File: config.mk
export PLATFORM = ihp-sg13g2
export DESIGN_NAME = usb_in_ep_arbiter
export DESIGN_NICKNAME = d
export VERILOG_FILES = /design/src/rtl/usb_in_ep_arbiter.sv
export SDC_FILE = /design/constraint.sdc
export NUM_CORES = 1
export LEC_CHECK = 0
export ABC_CLOCK_PERIOD_IN_PS = 3600
export BUFFER_PORTS_ARGS = -buffer_cell sg13g2_buf_2
export CAP_MARGIN = 10
export CELL_PAD_IN_SITES_DETAIL_PLACEMENT = 0
export CELL_PAD_IN_SITES_GLOBAL_PLACEMENT = 1
export CORE_ASPECT_RATIO = 1.5
export CORE_MARGIN = 17
export CORE_UTILIZATION = 40
export CTS_BUF_LIST = sg13g2_buf_4
export CTS_CLUSTER_DIAMETER = 200
export CTS_CLUSTER_SIZE = 8
export DETAILED_ROUTE_END_ITERATION = 10
export MAX_ROUTING_LAYER = Metal4
export PLACE_DENSITY_LB_ADDON = 0.1
export SYNTH_ARGS = -nofsm -noshare
export SYNTH_HDL_FRONTEND = slang
export SYNTH_SLANG_ARGS = --single-unit
File: constraint.sdc
create_clock -name clk -period 3.6 [get_ports clk]
set_clock_uncertainty 0.15 [all_clocks]
set_input_delay 0.18 -clock clk [delete_from_list [all_inputs] [get_ports clk]]
set_output_delay 0.18 -clock clk [all_outputs]
set_load 0.005 [all_outputs]
File: src/rtl/usb_in_ep_arbiter.sv
// usb_in_ep_arbiter
// Weighted round-robin scheduler sharing the FT601 IN write channel between
// the EP2 (MSC) and EP3 (Raw) response streams. One endpoint owns the channel
// per burst; a burst ends on a packet boundary, the burst word limit, or an
// idle timeout. During a grant the data path is a combinational pass-through.
module usb_in_ep_arbiter #(
  parameter int BURST_WORDS  = 256,
  parameter int MSC_WEIGHT   = 1,
  parameter int RAW_WEIGHT   = 3,
  parameter int IDLE_TIMEOUT = 16
) (
  input  logic        clk,
  input  logic        rst,
  input  logic        arb_enable,
  input  logic [1:0]  ep_mask,
  input  logic [31:0] ep2_data,
  input  logic        ep2_valid,
  input  logic        ep2_last,
  output logic        ep2_ready,
  input  logic [31:0] ep3_data,
  input  logic        ep3_valid,
  input  logic        ep3_last,
  output logic        ep3_ready,
  output logic [31:0] tx_data,
  output logic        tx_valid,
  input  logic        tx_ready,
  output logic [1:0]  tx_ep,
  output logic        tx_last,
  output logic        tx_flush,
  output logic [1:0]  grant_ep,
  output logic [15:0] msc_burst_count,
  output logic [15:0] raw_burst_count,
  output logic [1:0]  arb_state
);

  typedef enum logic [1:0] {
    IDLE      = 2'd0,
    GRANT_MSC = 2'd1,
    GRANT_RAW = 2'd2
  } state_t;

  localparam int             WCW         = $clog2(BURST_WORDS + 1);
  localparam logic [WCW-1:0] WORD_LIMIT  = WCW'(BURST_WORDS - 1);
  localparam logic [WCW-1:0] WORD_ONE    = WCW'(1);
  localparam logic [7:0]     TIMEOUT_M1  = 8'(IDLE_TIMEOUT - 1);
  localparam logic [3:0]     MSC_INIT    = 4'(MSC_WEIGHT);
  localparam logic [3:0]     RAW_INIT    = 4'(RAW_WEIGHT);

  state_t         state_r;
  logic [3:0]     msc_credit_r;
  logic [3:0]     raw_credit_r;
  logic           last_raw_r;     // 1 = EP3 was the last endpoint served
  logic [WCW-1:0] word_cnt_r;
  logic [7:0]     idle_cnt_r;
  logic [15:0]    msc_count_r;
  logic [15:0]    raw_count_r;

  logic [31:0]    src_data_s;
  logic           src_valid_s;
  logic           src_last_s;
  logic           in_grant_s;
  logic [1:0]     grant_ep_s;
  logic           xfer_s;
  logic           tx_last_s;
  logic           timeout_s;
  logic           burst_end_s;
  logic           req_msc_s;
  logic           req_raw_s;
  logic           elig_msc_s;
  logic           elig_raw_s;
  logic           pick_msc_s;
  logic           pick_raw_s;
  logic           reload_s;

  // Route the granted source onto the transmit side; nothing is routed in IDLE.
  always_comb begin
    src_data_s  = 32'd0;
    src_valid_s = 1'b0;
    src_last_s  = 1'b0;
    in_grant_s  = 1'b0;
    grant_ep_s  = 2'd0;
    case (state_r)
      GRANT_MSC: begin
        src_data_s  = ep2_data;
        src_valid_s = ep2_valid;
        src_last_s  = ep2_last;
        in_grant_s  = 1'b1;
        grant_ep_s  = 2'd2;
      end
      GRANT_RAW: begin
        src_data_s  = ep3_data;
        src_valid_s = ep3_valid;
        src_last_s  = ep3_last;
        in_grant_s  = 1'b1;
        grant_ep_s  = 2'd3;
      end
      default: begin
        in_grant_s  = 1'b0;
      end
    endcase
  end

  assign xfer_s      = src_valid_s & tx_ready;
  assign tx_last_s   = src_valid_s & (src_last_s | (word_cnt_r == WORD_LIMIT));
  // Timer holds IDLE_TIMEOUT-1 on the IDLE_TIMEOUT-th consecutive idle cycle.
  assign timeout_s   = in_grant_s & ~src_valid_s & (idle_cnt_r == TIMEOUT_M1);
  assign burst_end_s = (xfer_s & tx_last_s) | timeout_s;

  assign req_msc_s   = arb_enable & ~ep_mask[0] & ep2_valid;
  assign req_raw_s   = arb_enable & ~ep_mask[1] & ep3_valid;
  assign elig_msc_s  = req_msc_s & (msc_credit_r != 4'd0);
  assign elig_raw_s  = req_raw_s & (raw_credit_r != 4'd0);

  // Choose the next endpoint in IDLE, favouring the one not served last; reload credits when only credit blocks a requester.
  always_comb begin
    pick_msc_s = 1'b0;
    pick_raw_s = 1'b0;
    if (last_raw_r) begin
      if (elig_msc_s) begin
        pick_msc_s = 1'b1;
      end else if (elig_raw_s) begin
        pick_raw_s = 1'b1;
      end else begin
        pick_msc_s = 1'b0;
      end
    end else begin
      if (elig_raw_s) begin
        pick_raw_s = 1'b1;
      end else if (elig_msc_s) begin
        pick_msc_s = 1'b1;
      end else begin
        pick_raw_s = 1'b0;
      end
    end
    if (!pick_msc_s && !pick_raw_s && (req_msc_s || req_raw_s)) begin
      reload_s = 1'b1;
    end else begin
      reload_s = 1'b0;
    end
  end

  // Arbiter FSM: grant, burst accounting, idle timer and credit bookkeeping.
  always_ff @(posedge clk or posedge rst) begin
    if (rst) begin
      state_r      <= IDLE;
      msc_credit_r <= MSC_INIT;
      raw_credit_r <= RAW_INIT;
      last_raw_r   <= 1'b1;
      word_cnt_r   <= '0;
      idle_cnt_r   <= 8'd0;
      msc_count_r  <= 16'd0;
      raw_count_r  <= 16'd0;
    end else begin
      case (state_r)
        IDLE: begin
          word_cnt_r <= '0;
          idle_cnt_r <= 8'd0;
          if (pick_msc_s) begin
            state_r <= GRANT_MSC;
          end else if (pick_raw_s) begin
            state_r <= GRANT_RAW;
          end else if (reload_s) begin
            msc_credit_r <= MSC_INIT;
            raw_credit_r <= RAW_INIT;
          end
        end
        GRANT_MSC, GRANT_RAW: begin
          if (burst_end_s) begin
            word_cnt_r <= '0;
            idle_cnt_r <= 8'd0;
            state_r    <= IDLE;
            if (state_r == GRANT_MSC) begin
              msc_credit_r <= msc_credit_r - 4'd1;
              last_raw_r   <= 1'b0;
              msc_count_r  <= msc_count_r + 16'd1;
            end else begin
              raw_credit_r <= raw_credit_r - 4'd1;
              last_raw_r   <= 1'b1;
              raw_count_r  <= raw_count_r + 16'd1;
            end
          end else begin
            if (xfer_s) begin
              word_cnt_r <= word_cnt_r + WORD_ONE;
            end
            // A valid word (even one held by backpressure) keeps the timer at zero.
            if (src_valid_s) begin
              idle_cnt_r <= 8'd0;
            end else begin
              idle_cnt_r <= idle_cnt_r + 8'd1;
            end
          end
        end
        default: begin
          state_r <= IDLE;
        end
      endcase
    end
  end

  assign tx_data         = src_data_s;
  assign tx_valid        = src_valid_s;
  assign tx_ep           = grant_ep_s;
  assign tx_last         = tx_last_s;
  assign tx_flush        = timeout_s & (word_cnt_r != '0);
  assign grant_ep        = grant_ep_s;
  assign ep2_ready       = (state_r == GRANT_MSC) & tx_ready;
  assign ep3_ready       = (state_r == GRANT_RAW) & tx_ready;
  assign msc_burst_count = msc_count_r;
  assign raw_burst_count = raw_count_r;
  assign arb_state       = state_r;

endmodule

-- Yosys cells after proc, flatten, opt, wreduce, memory -nomap -nowiden
Index checks and enable logic that the tools add are counted.
- bits in read-only memories: 0
- bits in writable memories: 0
- bits of input ports: 74
- register bits after elaboration: 60
- latch bits: 0
- word-level logic and storage cells: 99
- memories kept: 0
- output and inout port bits: 75
- multiply operators: 0
- mux-type cells: 35
- shifts and indexed selects: 0
- magnitude comparators: 0
- bitwise gates (word level): 20
- equality and inequality tests: 12
- div/mod/pow operators: 0
- add/sub/neg operators: 6
- reduce and logical (&&, ||, !) cells: 18
- operators with widths (operator ; number):
    one-hot mux 32 bit (2 select lines) ; 1
    2-to-1 mux 4 bit ; 10
    adder 16 x 1 -> 16 bit, second input constant ; 2
    2-to-1 mux 9 bit ; 2
    one-hot mux 9 bit (2 select lines) ; 1
    2-to-1 mux 8 bit ; 2
    one-hot mux 4 bit (2 select lines) ; 2
    one-hot mux 8 bit (2 select lines) ; 1
    AND 1 bit ; 14
    AND reduction 6 bit ; 2
    adder 9 x 1 -> 9 bit, second input constant ; 1
    equality test 9 x 8 -> 1 bit, second input constant ; 1
    2-to-1 mux 1 bit ; 9
    nonzero test 9 bit ; 1
    adder 8 x 1 -> 8 bit, second input constant ; 1
    equality test 8 x 4 -> 1 bit, second input constant ; 1
    != test 2 bit, second input constant ; 4
    one-hot mux 2 bit (2 select lines) ; 2
    nonzero test 4 bit ; 2
    subtractor 4 x 1 -> 4 bit, second input constant ; 2
    2-to-1 mux 2 bit ; 3
    AND reduction 2 bit ; 3
    AND reduction 3 bit ; 2
    != test 2 x 1 -> 1 bit, second input constant ; 2
    13 further kinds ; 20

-- Depth between registers and ports, before layout
Gate-level depths: netlist of run 1.
- depth in word-level cells: 15
- gate-level depth with buffers: 9
- depth with buffers taken out: 6

-- Worst setup path before layout of run 1
OpenSTA, ideal clock, no wires.
- path kind: register to register
- start: register state_r[0] (netlist: arb_state[0])
- end: register raw_count_r[15] (netlist: raw_burst_count[15])
- clock period less this slack: 1.561 ns
- arrival time: 1.289 ns
- path slack: 2.039 ns
- library setup time: 0.122 ns
- buffers on the path: 1
- cell stages (with the launch flop): 8
- data required time: 3.328 ns
- cells stage by stage: dfrbpq_1 nand3b_1 a221oi_1 a221oi_1 buf_4 nor4_2 nand4_1 xnor2_1
- cells in the longest elaborated chain, start to end: 7
- elaborated cells on any way between the ends: 16
- classes of those cells: eq/ne: 2; mux: 3; bitwise: 9; reduce/logical: 2
- ends and longest elaborated chain (what ; RTL line ; text):
    start: declaration ; 49 ; state_t state_r;
    start signal: assignment ; 145 ; state_r <= IDLE;
    start signal: assignment ; 159 ; state_r <= GRANT_MSC;
    start signal: assignment ; 161 ; state_r <= GRANT_RAW;
    equality test 2 bit or equality test 2 x 1 -> 1 bit (tied branches) ; 82, 154, 172 ;
    one-hot mux 1 bit (2 select lines) or OR reduction 2 bit (tied branches) ; -- ;
    bitwise OR 1 bit, or another cell as far along ; 104 ; assign tx_last_s = src_valid_s & (src_last_s | (word_cnt_r == WORD_LIMIT));
    AND 1 bit (on tied branches) ; 104, 106 ;
    AND 1 bit (on tied branches) ; 107, 106 ;
    bitwise OR 1 bit ; 107 ; assign burst_end_s = (xfer_s & tx_last_s) | timeout_s;
    AND reduction 3 bit (no source line) (*) ; -- ;
    end signal: assignment ; 179 ; raw_count_r <= raw_count_r + 16'd1;
    end: declaration ; 56 ; logic [15:0] raw_count_r;
Mark *: on every way between the ends. The rest lies on a longest branch, timed or not.
A chain may end at the register's enable or synchronous reset.

-- Final worst setup path of run 1
- start: register state_r[1] (netlist: arb_state[1])
- end: output port tx_data[29]
- cells in the longest elaborated chain, start to end: 2
- elaborated cells on any way between the ends: 3
- classes of those cells: eq/ne: 2; mux: 1
- ends and longest elaborated chain (what ; RTL line ; text):
    equality test 2 bit or equality test 2 x 1 -> 1 bit (tied branches) ; 82 ; case (state_r)
    one-hot mux 32 bit (2 select lines) (*) ; 82 ;
    end: declaration ; 24 ; output logic [31:0] tx_data,
Marks and branches as above.

==> results of run 1 <==
## metal layers
layer   vias to the layer above  track usage, %  wire (µm)
Metal5                        -               -          0
Metal4                        0               0        212
Metal3                       46            12.6       6420
Metal2                     1576            20.8       8420
Metal1                     1785               -          -
## power groups by stage
stage	clock network (W)	logic [W]	registers (W)
2_1_floorplan	0	0.000325	0.00102
3_3_place_gp	0	0.000583	0.00102
3_5_place_dp	0	0.000588	0.00102
4_1_cts	0.000344	0.000590	0.00101
5_1_grt	0.000369	0.000652	0.00102
6_report	0.000330	0.000588	0.00101
## worst paths after layout
path                                              endpoint  slack, ps
min in group asynchronous  msc_burst_count[13]$_DFFE_PP0P_         50
min reg2reg                raw_burst_count[15]$_DFFE_PP0P_        140
min                               arb_state[1]$_DFFE_PP0P_         30
max in group asynchronous      raw_credit_r[1]$_DFFE_PP1P_       2570
max reg2reg                 msc_burst_count[3]$_DFFE_PP0P_       1340
max                                            tx_data[29]       1020
## cells by family (layout without fill, tap and decap cells)
logic type	count (synthesis)	in the layout	share of synthesized area, %
AND/OR/NAND/NOR	151	151	22.8
AO/OA/AOI/OAI	91	91	15.0
buffers and inverters	65	245	6.38
flip-flops	60	60	47.2
XOR/XNOR	32	32	7.46
multiplexers	4	4	1.17
## through the flow
stage	cells	setup WS, ps
floorplan	403	2010
global placement	562	1330
detailed placement	562	1300
CTS	583	986
global route	583	771
finish	583	1020
## area by class of cell
class	count	area, µm²	area share (%)
multi-input cells	278	2890	36.6
inverters	49	267	3.37
flip-flops and latches	60	2940	37.2
clock buffers	17	247	3.12
repair buffers	175	1540	19.5
clock inverters	4	21.8	0.275
## critical path, delay by kind of cell (launching register included)
family / cells / cell delay, ps
buf+inv: 9 / 1350
simple gates: 1 / 300
flops: 1 / 230
compound gates: 1 / 90
## placed cells by master, fill, tap and decap left out
cell / count
buf_2: 148
dfrbpq_1: 60
inv_1: 53
a22oi_1: 34
nand2_1: 32
o21ai_1: 27
buf_1: 27
nor2_1: 26
xnor2_1: 24
a21oi_1: 18
nand3_1: 17
buf_4: 17
and2_1: 13
nor3_1: 12
nand3b_1: 10
nand2b_1: 10
and4_1: 8
xor2_1: 8
a21o_1: 8
mux2_1: 4
nor4_1: 4
and3_1: 4
nand4_1: 4
a221oi_1: 3
or2_1: 3
nor2b_1: 2
nor4_2: 2
a21oi_2: 1
nor2_2: 1
nor3_2: 1
or4_1: 1
nand2b_2: 1
## flip-flops by register name (all words and copies together) (netlist names)
name	count
arb_state	2
idle_cnt_r	8
last_raw_r	1
msc_burst_count	16
msc_credit_r	4
raw_burst_count	16
raw_credit_r	4
word_cnt_r	9
==> flow_metrics.tcl, run 1 <==
set metrics [dict create \
    status "finished with violations" \
    violations "max-fanout violations" \
    h-tree-depth 4 \
    grt_max_degree 17 \
    clk_latency_ps 270 \
    tightest_slew_ps 531 \
    die_h_um 187 \
    cp.arrival_ps 2250 \
    nets 655 \
    syn_avg_cell_area_um2 15.5 \
    whs_path_depth 5 \
    ys_seq_area_share_pct 47.2 \
    hold-worst-slack_ps 29.1 \
    vias_per_cell 5.84 \
    p_sw_w 0.000520 \
    synth_area_um2 6230 \
    antenna_found_initial 0 \
    min_period_over_period_pct 71.8 \
    final_area_um2 7910 \
    fin_setup_tns_ps 0 \
    finalCoreUtilization_pct 53.0 \
    synthTopCellsByCount "60 x dfrbpq_1, 49 x inv_1, 34 x a22oi_1, 32 x nand2_1, 27 x o21ai_1" \
    path_cells "buf_1 -> buf_1 -> inv_1 -> nor2_1 -> buf_1 -> buf_1 -> buf_1 -> buf_1 -> a22oi_1 -> inv_1 -> buf_2" \
    dp_hpwl_um 12500 \
    drt_first_pass_iters 4 \
    tap_cells 0 \
    hold_violations 0 \
    setup_viol 0 \
    power_leakage_nw 472 \
    endpoint_kind "primary output" \
    synth_area_leader_cell "dfrbpq_1" \
    crit_type "reg2out" \
    clockBufferDepth 2 \
    period_needed_ps 2580 \
    yosys_warnings 1 \
    r2r_start "arb_state[0]$_DFFE_PP0P_" \
    drv_fanout 1 \
    crit_fanout 8 \
    place_congestion 0.828 \
    fp-row-count 39 \
    synth_fp_nets 477 \
    postCtsHoldBufs 0 \
    gr-total-overflow 0 \
    maxCapViolCount 0 \
    wl_per_cell_um 25.8 \
    grt_pass1_wl_um 22800 \
    wirelength_um 15100 \
    gr-usage-all-layers_pct 11.3 \
    min_from "arb_enable" \
    slowest_stage "nor2_1" \
    rsz0062_at_grt "no" \
    clock-root-buffer "buf_4" \
    cts_buffers 17 \
    critical-path-max-stage-delay_ps 300 \
    synthDistinctLibCells 31 \
    vias 3407 \
    p_total_w 0.00193 \
    combPwrFrac_pct 30.4 \
    syn-instance-count 403 \
    critPathLaunch "arb_state[1]$_DFFE_PP0P_" \
    first_iter_violations 237 \
    critPathLaunchType "flop" \
    io_buffers 148 \
    max_slew_margin_pct 78.8 \
    p_int_w 0.00141 \
    switching_share_pct 26.9 \
    path_clk_slew_ps 40 \
    vdd_drop_max_uv 2610 \
    cp.required_ps 3270 \
    cts.sinks 60 \
    drtAntennaViolNets 0 \
    chipWidth_um 136 \
    max_freq_mhz 387 \
    tritoncts "built" \
    n_fill_cell 885 \
    initial_core_util_pct 41.7 \
    ys.flop_type "dfrbpq_1" \
    n_antenna_cell 0 \
    grt_pass1_vias 3431 \
    maxSlewViolCount 0 \
    post-route-drc-count 0 \
    yosys.area.top_type_share_pct 47.2 \
    yosysMostFrequentCell "dfrbpq_1" \
    post_cts_resized 0 \
    ys_ff_latch 60 \
    final_layout_size_suffix_gt1_share_pct 29.3 \
    area_growth_pct 26.9 \
    power_frac_seq_pct 52.5 \
    p_clk_share_pct 17.1 \
    core_region_area_um2 14900 \
    synth.top_cells.by_area "dfrbpq_1 47%, a22oi_1 5.9%, xnor2_1 5.6%, inv_1 4.3%, o21ai_1 3.9%" \
    hp-class "in2reg" \
    num_io_pins 149 \
    cpMostUsedCell "buf_1" \
    postCtsSetupRepairBufs 0 \
    power_density_nw_per_um2 244 \
    reg2regPathDepth 9 \
    dieArea_um2 25400 \
    placedInstanceArea_um2 7640 \
]
(Power assumes the default switching activity.)
==> run 2, diff against run 1 <==
- ABC_CLOCK_PERIOD_IN_PS: 3600 -> 2500
- CORE_UTILIZATION: 40 -> 39
- clock period: 3.6 -> 2.5 ns (I/O delays scaled with it)
==> flow_metrics.tcl, run 2 (synthesis results as in run 1) <==
set metrics [dict create \
    mostFrequentLayoutCell "buf_2" \
    num_io_pins 149 \
    maxSlewViolCount 0 \
    h-tree-depth 4 \
    status "finished with violations" \
    nets 660 \
    drtAntennaViolNets 0 \
    wirelength_um 15100 \
    place_congestion 0.789 \
    postCtsSetupRepairBufs 0 \
    fin_setup_tns_ps 0 \
    clock-root-buffer "buf_4" \
    n_antenna_cell 0 \
    dp_hpwl_um 12300 \
    tritoncts "built" \
    die_h_um 189 \
    vdd_drop_max_uv 3050 \
    cp.arrival_ps 1730 \
    area_growth_pct 27.9 \
    gr-total-overflow 0 \
    drt_first_pass_iters 4 \
    wl_per_cell_um 25.8 \
    chipWidth_um 137 \
    drv_fanout 1 \
    endpoint_kind "primary output" \
    setup_viol 0 \
    grt_max_degree 17 \
    vias_per_cell 5.75 \
    power_leakage_nw 512 \
    final_cells 588 \
    path_clk_slew_ps 40 \
    post-route-drc-count 0 \
    max_freq_mhz 499 \
    gr-usage-all-layers_pct 11.4 \
    core_region_area_um2 15500 \
    vias 3383 \
    first_iter_violations 227 \
    critPathLaunchType "flop" \
    final_layout_size_suffix_gt1_share_pct 29.1 \
    dp_cells 564 \
    tightest_slew_ps 462 \
    tap_cells 0 \
    dieArea_um2 25900 \
    violations "max-fanout violations" \
    cts.sinks 60 \
    hp-class "in2reg" \
    crit_fanout 8 \
    cp.required_ps 2230 \
    cts_buffers 17 \
    io_buffers 148 \
    period_needed_ps 2000 \
    clk_latency_ps 280 \
    fp-row-count 40 \
    hold_violations 0 \
    min_period_over_period_pct 80.2 \
    layout_common_cells "148 x buf_2, 60 x dfrbpq_1, 53 x inv_1, 34 x a22oi_1, 32 x nand2_1" \
    maxCapViolCount 0 \
    rsz0062_at_grt "no" \
    power_density_nw_per_um2 351 \
    clockBufferDepth 2 \
    max_slew_margin_pct 81.6 \
    grt_pass1_wl_um 23600 \
    crit_type "reg2out" \
    antenna_found_initial 0 \
    initial_core_util_pct 40.1 \
    grt_pass1_vias 3496 \
]
[run 2: layer usage]
layer	global-route usage (%)	routed length, µm	vias to the layer above
Metal5	-	0	-
Metal4	0	345	0
Metal3	12.5	6820	56
Metal2	21.4	7980	1522
Metal1	-	-	1805
[run 2: path summary, 6_finish.rpt]
kind                                                 start  slack (ps)                               to  cells past startpoint
max in group asynchronous                              rst        1600        word_cnt_r[5]$_DFFE_PP0P_                      4
min in group asynchronous                              rst          40  raw_burst_count[14]$_DFFE_PP0P_                      2
min                                             ep_mask[0]          30         arb_state[0]$_DFFE_PP0P_                      6
min reg2reg                raw_burst_count[15]$_DFFE_PP0P_         130  raw_burst_count[15]$_DFFE_PP0P_                      1
max                               arb_state[0]$_DFFE_PP0P_         500                      tx_data[29]                      8
max reg2reg                       arb_state[1]$_DFFE_PP0P_         580      msc_credit_r[2]$_DFFE_PP0P_                      8
[run 2: metrics by stage]
step	util (%)	area [µm²]	worst slack, ps	power, W	hold WS [ps]
final	51.3	7970	496	0.00280	25.0
after global routing	51.3	7970	270	0.00296	16.3
after CTS	51.3	7970	464	0.00282	11.4
after detailed placement	49.3	7650	583	0.00233	125
after global placement	49.3	7650	646	0.00233	121
after floorplan	-	6230	939	0.00193	110
[run 2: critical path: stages (launching register included)]
cell      delay (ps)
dfrbpq_1         220
buf_1            190
inv_1            140
nor2_1           240
buf_1            230
buf_1            200
a22oi_1          110
inv_1             40
buf_2             80
[run 2: what timing repair did]
item	in CTS	in global routing
hold endpoints to repair	3	0
resized for setup	0	0
hold buffers	3	0
[run 2: report_power, final]
part           total (W)  internal, W  switching (W)
Combinational   0.000853     0.000382       0.000471
Sequential       0.00146      0.00140      0.0000576
Clock           0.000481     0.000251       0.000230
Total            0.00280      0.00204       0.000758
[run 2: cell type report]
type | instances | area, µm²
clock buffers | 17 | 247
clock inverters | 4 | 21.8
fillers | 922 | 7560
inverters | 49 | 267
multi-input cells | 278 | 2890
flip-flops and latches | 60 | 2940
repair buffers | 180 | 1600
==> run 3, diff against run 2 <==
- ABC_CLOCK_PERIOD_IN_PS: 2500 -> 1900
- clock period: 2.5 -> 1.9 ns (I/O delays scaled with it)
==> flow_metrics.tcl, run 3 (synthesis results as in run 1) <==
set metrics [dict create \
    status "finished with violations" \
    violations "max-fanout violations" \
    vdd_drop_max_uv 6380 \
    clockBufferDepth 2 \
    area_growth_pct 30.5 \
    wl_metal4_um 146 \
    post-route-drc-count 0 \
    core_region_area_um2 15500 \
    power_frac_seq_pct 51.8 \
    drv_fanout 1 \
    final_area_um2 8130 \
    first_iter_violations 180 \
    cp.required_ps 1920 \
    tightest_slew_ps 417 \
    pre_cts_ws_ps 123 \
    critPathLaunchType "flop" \
    period_needed_ps 1770 \
    min_period_over_period_pct 93.3 \
    p_int_w 0.00272 \
    dp_cells 575 \
    die_h_um 189 \
    clock-root-buffer "buf_4" \
    final_cells 603 \
    maxCapViolCount 0 \
    tap_cells 0 \
    setup_viol 0 \
    clk_latency_ps 290 \
    drtAntennaViolNets 0 \
    place_congestion 0.808 \
    final_layout_size_suffix_gt1_share_pct 30.7 \
    fin_setup_tns_ps 0 \
    dieArea_um2 25900 \
    mostFrequentLayoutCell "buf_2" \
    switching_share_pct 27.0 \
    h-tree-depth 4 \
    wl_per_cell_um 25.1 \
    crit_fanout 8 \
    r2r_setup_slack_ps 130 \
    endpoint_kind "flop" \
    power_leakage_nw 500 \
    tritoncts "built" \
    cts_buffers 17 \
    fp-row-count 40 \
    num_io_pins 149 \
    n_antenna_cell 0 \
    gr-total-overflow 0 \
    p_clk_share_pct 17.1 \
    hold_violations 0 \
    hp-class "in2async" \
    metal3WireLength_um 6840 \
    grt_pass1_wl_um 23700 \
    grt_pass1_vias 3565 \
    power_density_nw_per_um2 458 \
    io_buffers 148 \
    p_total_w 0.00372 \
    combPwrFrac_pct 31.1 \
    max_slew_margin_pct 83.4 \
    drt_first_pass_iters 6 \
    layout_common_cells "157 x buf_2, 60 x dfrbpq_1, 53 x inv_1, 34 x a22oi_1, 32 x nand2_1" \
    dp_hpwl_um 12300 \
    wirelength_um 15100 \
    cp.arrival_ps 1790 \
    maxSlewViolCount 0 \
    cts.sinks 60 \
    crit_type "reg2reg" \
    p_sw_w 0.00101 \
    gr-usage-all-layers_pct 11.4 \
    path_clk_slew_ps 40 \
    chipWidth_um 137 \
    fin_ws_ps 127 \
    max_freq_mhz 564 \
    grt_max_degree 17 \
    initial_core_util_pct 40.1 \
    placedInstanceArea_um2 7750 \
    nets 675 \
    antenna_found_initial 0 \
    vias_per_cell 5.74 \
    drt-metal2-wl_um 8150 \
    vias 3462 \
]
## run 3: power groups by stage
stage | combinational [W] | sequential (W) | clock, W
2_1_floorplan | 0.000616 | 0.00193 | 0
3_3_place_gp | 0.00114 | 0.00194 | 0
3_5_place_dp | 0.00114 | 0.00195 | 0
4_1_cts | 0.00116 | 0.00193 | 0.000652
5_1_grt | 0.00131 | 0.00194 | 0.000706
6_report | 0.00116 | 0.00193 | 0.000635
## run 3: per-stage QoR
step	utilization (%)	hold slack (ps)
after global routing	52.4	57.7
after global placement	49.9	121
after detailed placement	49.9	123
final	52.4	53.8
after floorplan	-	105
after CTS	52.1	54.7
## run 3: worst paths after layout
path                       depth (start not counted)                             from                         endpoint
min in group clk                                   7                        ep2_valid         arb_state[0]$_DFFE_PP0P_
min                                                2                              rst        idle_cnt_r[4]$_DFFE_PP0P_
max in group asynchronous                          4                              rst  raw_burst_count[12]$_DFFE_PP0P_
max                                                9         arb_state[0]$_DFFE_PP0P_  msc_burst_count[11]$_DFFE_PP0P_
min reg2reg                                        1  raw_burst_count[15]$_DFFE_PP0P_  raw_burst_count[15]$_DFFE_PP0P_
max reg2reg                                        9         arb_state[0]$_DFFE_PP0P_  msc_burst_count[11]$_DFFE_PP0P_
## run 3: final cells by class
class | instances | area, µm²
fill | 927 | 7400
sequential | 60 | 2940
multi-input combinational | 278 | 2900
timing repair buffer | 195 | 1760
inverter | 49 | 267
clock buffer | 17 | 247
clock inverter | 4 | 21.8
## run 3: critical path: stages (launching register included)
cell,delay (ps)
dfrbpq_1,260
buf_1,140
nand3b_1,120
a221oi_1,200
a221oi_1,110
buf_4,110
buf_2,90
nor3_2,180
nand4_1,170
xnor2_1,110
## run 3: metal layers
metal	GRT usage (%)	vias up	part of all wire (%)
Metal1	-	1831	-
Metal2	20.7	1587	54
Metal3	12.9	44	45
Metal4	0.0537	0	0.96
Metal5	-	-	0
## run 3: what timing repair did
item / CTS / global route
hold endpoints to repair: 4 / 0
setup buffers: 0 / 3
hold buffers: 4 / 0
gates resized for setup: 2 / 6
endpoints found under the setup margin: 5 / 30
gates cloned: 0 / 0
pin swaps: 0 / 1
